File: src/rtl/saturn_bus_arbiter.sv
// rtl/saturn_bus_arbiter.sv - shares the Saturn bus controller among fetch, data and system requesters
// Fetch is the background owner; data/sys preempt it and the fetch PC is restored with LOAD_PC afterwards.
module saturn_bus_arbiter #(
  parameter int ADDR_W  = 20,
  parameter int LEN_W   = 4,
  parameter int TMO_MAX = 63
) (
  input  logic              i_clk,
  input  logic              i_reset,
  input  logic              i_fetch_req,
  input  logic              i_fetch_jump,
  input  logic [ADDR_W-1:0] i_fetch_addr,
  output logic              o_fetch_gnt,
  input  logic              i_data_req,
  input  logic              i_data_we,
  input  logic [ADDR_W-1:0] i_data_addr,
  input  logic [LEN_W-1:0]  i_data_len,
  output logic              o_data_gnt,
  output logic              o_data_done,
  input  logic              i_sys_req,
  input  logic              i_sys_op,
  input  logic [ADDR_W-1:0] i_sys_addr,
  output logic              o_sys_gnt,
  output logic              o_sys_done,
  output logic              o_load_pc,
  output logic              o_cmd_load_dp,
  output logic              o_cmd_dp_write,
  output logic              o_cmd_config,
  output logic              o_cmd_reset,
  output logic [ADDR_W-1:0] o_address,
  input  logic              i_bus_stalled,
  input  logic              i_nib_strobe,
  output logic              o_error,
  output logic [1:0]        o_owner
);

  localparam int TW = $clog2(TMO_MAX + 1);

  typedef enum logic [2:0] {
    S_IDLE,
    S_FETCH,
    S_DATA_ADDR,
    S_DATA_XFER,
    S_SYS_WAIT,
    S_SYS_END,
    S_RESTORE_PC
  } state_t;

  state_t              state_q;
  logic [ADDR_W-1:0]   pc_q;
  logic                pc_valid_q;
  logic [TW-1:0]       tmo_q;
  logic                seen_q;
  logic                sent_q;
  logic                we_q;
  logic [LEN_W-1:0]    len_q;
  logic [LEN_W-1:0]    cnt_q;
  logic                fetch_gnt_q;
  logic                data_gnt_q;
  logic                data_done_q;
  logic                sys_gnt_q;
  logic                sys_done_q;
  logic                load_pc_q;
  logic                load_dp_q;
  logic                dp_write_q;
  logic                config_q;
  logic                reset_q;
  logic [ADDR_W-1:0]   address_q;
  logic                error_q;
  logic [1:0]          owner_q;

  logic waiting;
  logic tmo_hit;
  logic stall_fall;
  logic arb_ok;

  assign waiting    = (state_q == S_DATA_ADDR) || (state_q == S_DATA_XFER) ||
                      (state_q == S_SYS_WAIT)  || (state_q == S_RESTORE_PC);
  assign tmo_hit    = waiting && (tmo_q == TW'(TMO_MAX - 1));
  // seen_q remembers that the controller went busy, so a low level afterwards is its falling edge
  assign stall_fall = seen_q && !i_bus_stalled;
  // fetch is only interrupted between nibbles
  assign arb_ok     = (state_q == S_IDLE) || !i_nib_strobe;

  always_ff @(posedge i_clk or negedge i_reset) begin
    if (!i_reset) begin
      state_q     <= S_IDLE;
      pc_q        <= '0;
      pc_valid_q  <= 1'b0;
      tmo_q       <= '0;
      seen_q      <= 1'b0;
      sent_q      <= 1'b0;
      we_q        <= 1'b0;
      len_q       <= '0;
      cnt_q       <= '0;
      fetch_gnt_q <= 1'b0;
      data_gnt_q  <= 1'b0;
      data_done_q <= 1'b0;
      sys_gnt_q   <= 1'b0;
      sys_done_q  <= 1'b0;
      load_pc_q   <= 1'b0;
      load_dp_q   <= 1'b0;
      dp_write_q  <= 1'b0;
      config_q    <= 1'b0;
      reset_q     <= 1'b0;
      address_q   <= '0;
      error_q     <= 1'b0;
      owner_q     <= 2'd0;
    end else begin
      load_pc_q   <= 1'b0;
      load_dp_q   <= 1'b0;
      data_done_q <= 1'b0;
      sys_done_q  <= 1'b0;
      if (tmo_hit) begin
        // abort: complete the pending handshake so the requester is not left hanging
        error_q     <= 1'b1;
        data_done_q <= (state_q == S_DATA_ADDR) || (state_q == S_DATA_XFER);
        sys_done_q  <= (state_q == S_SYS_WAIT);
        dp_write_q  <= 1'b0;
        config_q    <= 1'b0;
        reset_q     <= 1'b0;
        fetch_gnt_q <= 1'b0;
        data_gnt_q  <= 1'b0;
        sys_gnt_q   <= 1'b0;
        owner_q     <= 2'd0;
        pc_valid_q  <= 1'b0;
        seen_q      <= 1'b0;
        sent_q      <= 1'b0;
        tmo_q       <= '0;
        state_q     <= S_IDLE;
      end else begin
        case (state_q)
          S_IDLE, S_FETCH: begin
            if (state_q == S_FETCH && i_nib_strobe) begin
              pc_q <= pc_q + ADDR_W'(1);
            end
            if (state_q == S_FETCH && i_fetch_req && i_fetch_jump) begin
              pc_q       <= i_fetch_addr;
              pc_valid_q <= 1'b1;
              load_pc_q  <= 1'b1;
              address_q  <= i_fetch_addr;
            end else if (arb_ok && i_sys_req) begin
              state_q     <= S_SYS_WAIT;
              fetch_gnt_q <= 1'b0;
              sys_gnt_q   <= 1'b1;
              owner_q     <= 2'd3;
              config_q    <= !i_sys_op;
              reset_q     <= i_sys_op;
              address_q   <= i_sys_addr;
              if (i_sys_op) begin
                pc_valid_q <= 1'b0;
              end
              seen_q      <= 1'b0;
              tmo_q       <= '0;
            end else if (arb_ok && i_data_req) begin
              state_q     <= S_DATA_ADDR;
              fetch_gnt_q <= 1'b0;
              data_gnt_q  <= 1'b1;
              owner_q     <= 2'd2;
              load_dp_q   <= 1'b1;
              address_q   <= i_data_addr;
              we_q        <= i_data_we;
              len_q       <= i_data_len;
              seen_q      <= 1'b0;
              tmo_q       <= '0;
            end else if (i_fetch_req && (i_fetch_jump || pc_valid_q)) begin
              state_q     <= S_FETCH;
              fetch_gnt_q <= 1'b1;
              owner_q     <= 2'd1;
              if (i_fetch_jump) begin
                pc_q       <= i_fetch_addr;
                pc_valid_q <= 1'b1;
                load_pc_q  <= 1'b1;
                address_q  <= i_fetch_addr;
              end
            end else begin
              state_q     <= S_IDLE;
              fetch_gnt_q <= 1'b0;
              owner_q     <= 2'd0;
            end
          end

          S_DATA_ADDR: begin
            if (stall_fall) begin
              state_q    <= S_DATA_XFER;
              dp_write_q <= we_q;
              cnt_q      <= '0;
              seen_q     <= 1'b0;
              tmo_q      <= '0;
            end else begin
              seen_q <= seen_q || i_bus_stalled;
              tmo_q  <= tmo_q + TW'(1);
            end
          end

          S_DATA_XFER: begin
            if (i_nib_strobe && cnt_q == len_q) begin
              state_q     <= S_RESTORE_PC;
              data_done_q <= 1'b1;
              data_gnt_q  <= 1'b0;
              owner_q     <= 2'd0;
              dp_write_q  <= 1'b0;
              sent_q      <= 1'b0;
              seen_q      <= 1'b0;
              tmo_q       <= '0;
            end else begin
              if (i_nib_strobe) begin
                cnt_q <= cnt_q + LEN_W'(1);
              end
              tmo_q <= tmo_q + TW'(1);
            end
          end

          S_SYS_WAIT: begin
            if (stall_fall) begin
              state_q    <= S_SYS_END;
              config_q   <= 1'b0;
              reset_q    <= 1'b0;
              sys_done_q <= 1'b1;
              seen_q     <= 1'b0;
              tmo_q      <= '0;
            end else begin
              seen_q <= seen_q || i_bus_stalled;
              tmo_q  <= tmo_q + TW'(1);
            end
          end

          S_SYS_END: begin
            state_q   <= S_RESTORE_PC;
            sys_gnt_q <= 1'b0;
            owner_q   <= 2'd0;
            sent_q    <= 1'b0;
            seen_q    <= 1'b0;
            tmo_q     <= '0;
          end

          S_RESTORE_PC: begin
            if (!pc_valid_q) begin
              state_q <= S_IDLE;
              tmo_q   <= '0;
            end else if (!sent_q) begin
              load_pc_q <= 1'b1;
              address_q <= pc_q;
              sent_q    <= 1'b1;
              tmo_q     <= tmo_q + TW'(1);
            end else if (stall_fall) begin
              state_q <= S_IDLE;
              seen_q  <= 1'b0;
              sent_q  <= 1'b0;
              tmo_q   <= '0;
            end else begin
              seen_q <= seen_q || i_bus_stalled;
              tmo_q  <= tmo_q + TW'(1);
            end
          end

          default: begin
            state_q <= S_IDLE;
          end
        endcase
      end
    end
  end

  assign o_fetch_gnt    = fetch_gnt_q;
  assign o_data_gnt     = data_gnt_q;
  assign o_data_done    = data_done_q;
  assign o_sys_gnt      = sys_gnt_q;
  assign o_sys_done     = sys_done_q;
  assign o_load_pc      = load_pc_q;
  assign o_cmd_load_dp  = load_dp_q;
  assign o_cmd_dp_write = dp_write_q;
  assign o_cmd_config   = config_q;
  assign o_cmd_reset    = reset_q;
  assign o_address      = address_q;
  assign o_error        = error_q;
  assign o_owner        = owner_q;

endmodule

File: config.mk
export PLATFORM = asap7
export DESIGN_NAME = saturn_bus_arbiter
export DESIGN_NICKNAME = d
export VERILOG_FILES = /design/src/rtl/saturn_bus_arbiter.sv
export SDC_FILE = /design/constraint.sdc
export NUM_CORES = 1
export LEC_CHECK = 0
export ABC_AREA = 1
export BUFFER_PORTS_ARGS = -buffer_cell BUFx2_ASAP7_75t_R
export CAP_MARGIN = 20
export CORE_MARGIN = 0.5
export CORE_UTILIZATION = 33
export CORNER = WC
export CTS_BUF_LIST = BUFx8_ASAP7_75t_R
export CTS_CLUSTER_SIZE = 28
export DETAILED_ROUTE_END_ITERATION = 16
export HOLD_SLACK_MARGIN = 15.0
export PLACE_DENSITY = 0.59
export SETUP_SLACK_MARGIN = 30.0
export SYNTH_ARGS = -nofsm -noshare
export SYNTH_HDL_FRONTEND = slang
export SYNTH_SLANG_ARGS = --single-unit
File: constraint.sdc
# times in ps, capacitances in fF
create_clock -name i_clk -period 770 [get_ports i_clk]
set_input_delay 192.5 -clock i_clk [delete_from_list [all_inputs] [get_ports i_clk]]
set_output_delay 192.5 -clock i_clk [all_outputs]
set_load 1 [all_outputs]
==> key figures, run 1 <==
Global route
  • Total gr overflow: 0
  • Maximum number of pins on one net before global-route repair: 41
  • First-pass GRT wire length: 3220 µm
  • Number of global-route vias before repair: 6029
  • Overall routing resource usage: 8.57%

Place
  • Worst setup slack before clock tree synthesis: 111 ps
  • Routability congestion estimate from global placement: 0.574
  • Number of buffers added on ports: 106
  • HPWL Detailed: 1670 µm

Floorplanning
  • CORE AREA: 263 µm²
  • Die width: 17.3 µm
  • Std-Cell Rows: 60
  • Total I/O pin count: 107
  • Die Outline Area: 300 µm²
  • DIE HEIGHT: 17.3 µm
  • Starting utilization of the core area: 33.3%

Clocking
  • Hold buffer count at CTS: 0
  • Insertion delay of the later-clocked pin in the worst-skew pair: 79 ps
  • Maximum level of the CTS H-tree: 3
  • Number of clock sinks: 74
  • TritonCTS clock tree: built
  • Number of buffers inserted to repair setup after CTS: 0
  • Resized Gates After CTS: 0
  • Total clock buffers created by CTS: 9
  • Clock root buffer: BUFx8
  • Buffer levels on the longest clock path: 2
  • Worst-path clk slew: 26 ps

Routing
  • Detailed-routing iteration count for the pre-antenna-repair pass: 4
  • Number of DRC violations after detailed routing: 0
  • Count of vias placed by the detailed router: 6582
  • Avg Vias per Cell: 6.56
  • Antenna viol nets, final: 0
  • DRC marker count from the first detailed-route iteration: 149
  • Post-DR wirelength/cell: 2.07 µm
  • Overall routed net length: 2080 µm

Worst setup path
  • Crit Path Category: flip-flop to flip-flop
  • Top cell family by delay on the critical path: buffers and inverters
  • Critical path launch point type: flip-flop
  • Crit path capture type: flip-flop
  • Critical path peak fanout: 20
  • Required time of the worst setup path: 816 ps
  • WP buf/inv: 3
  • Slowest stage cell, crit path: DFFASRHQNx1
  • CP Cell Sequence: NAND2x2 > INVx2 > AO21x2 > OAI21x1 > INVx2 > NOR3x1 > BUFx2 > NOR3x1 > AOI21x1
  • Data arrival time of the critical path: 686 ps
  • CP max stage delay: 132 ps

Synth
  • Async SR Flop Fraction: 100%
  • Number of unique standard cell types used by synthesis: 31
  • Simple-gate share of the synthesized area: 32.7%
  • Proportion of synthesized chip area in sequential cells: 31.9%
  • Complex-gate fraction of the synthesized area: 23.8%
  • Cell types with the highest counts after synthesis: 106 x INVx1, 83 x NOR2x1, 74 x DFFASRHQNx1
  • Area fraction of the dominant cell type after synthesis: 31.9%
  • Mean area per synthesized cell: 0.124 µm²
  • Area share of xor/xnor cells in the synthesized design: 2.92%
  • Yosys synthesis warning count: 1
  • Cell with the most instances after synthesis: INVx1
  • Share of synthesized cell area in full adder, half adder and majority cells: 0%
  • Seq cells post-synth: 74
  • Dominant register cell in the synthesized netlist: DFFASRHQNx1
  • Synth area leader: DFFASRHQNx1
  • Combinational family with the most area after synthesis: simple AND/OR/NAND/NOR gates
  • Synth top area cells: DFFASRHQNx1 32%, AOI21x1 9.3%, NOR2x1 8.3%
  • Gate Count Post-Synth: 710
  • Netlist Area Pre-Place: 87.8 µm²

STA
  • Share of the cycle needed by the critical path after routing: 83.1%
  • Final TNS setup: 0 ps
  • Max Slew Vio Count: 0
  • Final-report hold violation count: 0
  • Final-report setup violation count: 0
  • Crit path time final: 640 ps
  • Fmax: 1.56 GHz
  • Transition time at the pin with the least slew margin: 248 ps
  • Max-slew headroom: 22.6%
  • Setup repair after global routing missed its margin: no
  • Minimum setup slack in the final design: 130 ps
  • Fin Clk Skew: 5.51 ps

Job
  • Number of max-cap violations: 0

Status
  • Outcome: finished, final reports clean

Final layout
  • Nets: 952
  • Post-synthesis to final-layout area growth: 16.9%
  • Antenna cells: 0
  • Layout filler cell count: 1431
  • Multi-input combinational cell area: 52.2 µm²
  • Utilization after layout: 39.0%
  • Area taken by flip-flops and latches: 28.1 µm²
  • Share of layout cells above drive strength 1: 24.5%

Min path
  • Min-delay worst type: flip-flop to flip-flop

Pwr
  • Leakage component of the power: 978 nW
  • Highest ir drop seen on vdd: 0.00179 V
  • Pwr per Cell Area: 5970 mW/mm²
  • Post-layout power: 0.613 mW
kinds of logic after synthesis:
kind of cell              after synthesis
AOI/OAI and AO/OA                     185
xor gates and xnor gates               16
other                                   1
and+or+nand+nor                       290
DFF                                    74
buffers and inverters                 144
state kept, by name, indices dropped and copies added, names as in the netlist, 2 cells and up:
| register | flops |
|---|---|
| len_q | 4 |
| o_owner | 2 |
| o_address | 20 |
| tmo_q | 6 |
| cnt_q | 4 |
| state_q | 3 |
| pc_q | 20 |
layout make-up:
cell class / instances / area share [%]
tap: 120 / 3.41
inverter: 113 / 4.96
clock inverter: 7 / 0.540
timing repair buffer: 115 / 8.24
multi-input combinational: 491 / 50.8
sequential: 74 / 27.3
tie: 74 / 3.15
clock buffer: 9 / 1.53
worst paths after layout:
path | startpoint | to | slack, ps | depth (start not counted)
max reg2reg | state_q[2] | o_address[3] | 130 | 9
max | state_q[2] | o_address[3] | 130 | 9
max in group asynchronous | i_reset | pc_valid_q | 472 | 2
min reg2reg | o_error | o_error | 81 | 1
min | o_error | o_error | 81 | 1
min in group asynchronous | i_reset | pc_q[0] | 133 | 1
metal layers:
metal  part of all wire (%)  track usage, %  vias up  wire length [µm]
M1                        -               -     2548                 -
M2                       44            22.4     3577               913
M3                       47            16.1      371               968
M4                      6.7            1.62       86               140
M5                      2.6            2.09        0                53
M6                        0               0        0                 0
M7                        0               0        -                 0
report_power, final:
part / total, mW / switching, mW / internal, mW
clock: 0.0700 / 0.0358 / 0.0342
combinational: 0.366 / 0.218 / 0.147
sequential: 0.177 / 0.0370 / 0.140
total: 0.613 / 0.291 / 0.321
per-stage QoR:
stage / area [µm²] / hold WS [ps] / cells
6_report: 103 / 81.5 / 1003
5_1_grt: 103 / 86.8 / 1003
4_1_cts: 103 / 83.5 / 1003
3_5_place_dp: 100 / 83.0 / 987
3_3_place_gp: 100 / 82.3 / 987
2_1_floorplan: 91.0 / 78.2 / 783
placed cells by master (no fill, tap or decap), types with 15 or more instances in the layout:
cell / instances
AND2x2: 35
AND3x1: 26
AO21x1: 29
AOI21x1: 70
BUFx2: 112
DFFASRHQNx1: 74
INVx1: 105
NAND2x1: 69
NOR2x1: 83
NOR3x1: 27
OA21x2: 15
OAI21x1: 58
OR3x1: 21
TIEHIx1: 74
Power figures use the tool's default switching activity.
==> inputs of run 2 (changes only) <==
--- a/config.mk
+++ b/config.mk
@@ -15,7 +15,7 @@
 export CTS_CLUSTER_SIZE = 28
 export DETAILED_ROUTE_END_ITERATION = 16
 export HOLD_SLACK_MARGIN = 15.0
-export PLACE_DENSITY = 0.59
+export PLACE_DENSITY = 0.61
 export SETUP_SLACK_MARGIN = 30.0
 export SYNTH_ARGS = -nofsm -noshare
 export SYNTH_HDL_FRONTEND = slang
==> constraint.sdc (replaced) <==
# times in ps, capacitances in fF
create_clock -name i_clk -period 560 [get_ports i_clk]
set_input_delay 140 -clock i_clk [delete_from_list [all_inputs] [get_ports i_clk]]
set_output_delay 140 -clock i_clk [all_outputs]
set_load 1 [all_outputs]
==> run 2 against run 1 <==
Clock power is 50% higher. Sequential power is 35% higher. Clock-buffer cell count is 1 higher. Maximum frequency is 25% higher. Die area stayed put. Largest cell class unchanged. Cell count is 2.9% higher. Utilization is 1.2 points higher.
==> key figures, run 2 (same netlist as run 1, synthesis figures left out) <==
Worst setup path
  • R2r startpoint: state_q[1]
  • Top cell family by delay on the critical path: simple AND/OR/NAND/NOR gates
  • CP most frequent cell: OAI21x1
  • CP Cell Sequence: NAND2x2 > BUFx6f > NOR3x1 > NAND2x1 > NOR2x1 > AND2x2 > XOR2x2 > OAI21x1 > OAI21x1
  • Register-to-register setup slack: 48 ps
  • FF-to-FF End: pc_q[17]
  • R2r worst-path depth: 9
  • Slowest stage cell, crit path: DFFASRHQNx1
  • Crit path capture type: flip-flop
  • Data arrival time of the critical path: 558 ps
  • CP max stage delay: 107 ps
  • Crit Path Category: flip-flop to flip-flop
  • WP buf/inv: 1
  • Required time of the worst setup path: 606 ps
  • Critical path peak fanout: 25
  • Critical path launch point type: flip-flop

Place
  • HPWL Detailed: 1720 µm
  • Cell area after placement: 102 µm²
  • Routability congestion estimate from global placement: 0.611
  • Cell Count Post-Placement: 1008
  • Worst setup slack before clock tree synthesis: 21.3 ps
  • Number of buffers added on ports: 106

Clocking
  • Maximum level of the CTS H-tree: 3
  • Insertion delay of the later-clocked pin in the worst-skew pair: 79 ps
  • Number of clock sinks: 74
  • Clock root buffer: BUFx8
  • Worst-path clk slew: 26 ps
  • Total clock buffers created by CTS: 9
  • Buffer levels on the longest clock path: 2
  • TritonCTS clock tree: built

Min path
  • WHS Endpoint: o_error
  • Cells on Worst Hold Path: 1
  • Min-delay worst type: flip-flop to flip-flop
  • Startpoint of the lowest-slack hold path: o_error

STA
  • Max-slew headroom: 24.3%
  • Setup repair after global routing missed its margin: yes
  • Share of the cycle needed by the critical path after routing: 91.5%
  • Transition time at the pin with the least slew margin: 242 ps
  • Final-report setup violation count: 0
  • Max Slew Vio Count: 0
  • Fin Clk Skew: 5.80 ps
  • Fin Hold WS: 81.4 ps
  • Final TNS setup: 0 ps
  • Final-report hold violation count: 0
  • Minimum setup slack in the final design: 47.9 ps
  • Fmax: 1.95 GHz
  • Crit path time final: 512 ps

Routing
  • Post-DR wirelength/cell: 2.07 µm
  • M2 WL: 877 µm
  • M3 layer wire length in the routed design: 1020 µm
  • M4 wirelength from detailed routing: 163 µm
  • Avg Vias per Cell: 6.51
  • Detailed-routing iteration count for the pre-antenna-repair pass: 3
  • Antenna viol nets, final: 0
  • Overall routed net length: 2140 µm
  • Number of DRC violations after detailed routing: 0
  • Count of vias placed by the detailed router: 6723
  • DRC marker count from the first detailed-route iteration: 95

Final layout
  • Area taken by flip-flops and latches: 28.1 µm²
  • Utilization after layout: 40.2%
  • Commonest cells after routing, fill and taps aside: 130 x BUFx2, 104 x INVx1, 83 x NOR2x1, 74 x DFFASRHQNx1, 74 x TIEHIx1
  • Antenna cells: 0
  • Final design area excluding fillers: 106 µm²
  • Multi-input combinational cell area: 52.3 µm²
  • Commonest non-fill, non-tap cell in the layout: BUFx2
  • Layout filler cell count: 1423
  • Nets: 981
  • Post-synthesis to final-layout area growth: 20.4%
  • Share of layout cells above drive strength 1: 27.0%
  • Count of non-filler cells in the finished layout: 1032

Pwr
  • Combinational Power Share: 60.5%
  • Total net switching power: 0.410 mW
  • Share of power burned in the clock network: 12.0%
  • Leakage component of the power: 1040 nW
  • Int Pwr: 0.461 mW
  • Switching Fraction: 47.0%
  • Power share of the sequential group: 27.4%
  • Highest ir drop seen on vdd: 0.00246 V
  • Pwr per Cell Area: 8250 mW/mm²
  • Post-layout power: 0.872 mW

Global route
  • Overall routing resource usage: 8.78%
  • First-pass GRT wire length: 3300 µm
  • Number of global-route vias before repair: 6215
  • Maximum number of pins on one net before global-route repair: 47
  • Total gr overflow: 0

Floorplanning
  • Starting utilization of the core area: 33.3%
  • Total I/O pin count: 107
  • DIE HEIGHT: 17.3 µm
  • Die width: 17.3 µm
  • Std-Cell Rows: 60
  • Die Outline Area: 300 µm²
  • CORE AREA: 263 µm²

Job
  • Number of max-cap violations: 0

Status
  • Outcome: finished, final reports clean
## run 2: cell types whose count changed in the layout (fill, tap and decap cells not counted), sizes merged
cell	change
NAND2	+1
INV	-2
BUF	+29
CKINVDC	+1
## run 2: final cells by class
type	instances	area share (%)
Inverter	113	4.83
Tap cell	120	3.31
Timing Repair Buffer	143	10.4
Multi-Input combinational cell	492	49.5
Tie cell	74	3.06
Clock buffer	10	1.65
Sequential cell	74	26.5
Clock inverter	6	0.758
## run 2: what timing repair did
action,4_1_cts,5_1_grt
setup buffers,0,7
gates resized for setup,1,7
hold buffers,0,0
pin swaps,0,3
endpoints found under the setup margin,9,39
cloned,0,1
## run 2: worst max-delay path by stage
stage / slack, ps / endpoint / depth (start not counted) / start
final: 48 / pc_q[17] / 9 / state_q[1]
after detailed placement: 21 / o_address[2] / 9 / i_nib_strobe
after CTS: 34 / pc_q[10] / 9 / state_q[2]
after global routing: 30 / o_address[13] / 9 / state_q[1]
after global placement: 21 / pc_q[17] / 10 / i_nib_strobe
after floorplan: 32 / o_address[0] / 9 / state_q[2]
## run 2: worst register-to-register path: cells and delay by family (launching register included)
kind	cells	stage delay [ps]
AO/OA/AOI/OAI	2	40
AND/OR/NAND/NOR	5	228
flip-flops	1	107
buffers and inverters	1	57
XOR/XNOR	1	49
## run 2: per-layer routing
metal  vias to the layer above  share of wire (%)  track usage [%]
M1                        2607                  -                -
M6                           0                  0                0
M7                           -                  0                0
M4                          93                7.6             1.53
M3                         379                 48             16.7
M5                           0                3.6             2.66
M2                        3644                 41             22.3
## run 2: power by group through the flow
stage	clock network (mW)	registers, mW	logic (mW)
floorplan	0	0.232	0.435
global placement	0	0.242	0.517
detailed placement	0	0.243	0.520
CTS	0.106	0.240	0.521
global route	0.111	0.242	0.558
finish	0.105	0.239	0.528
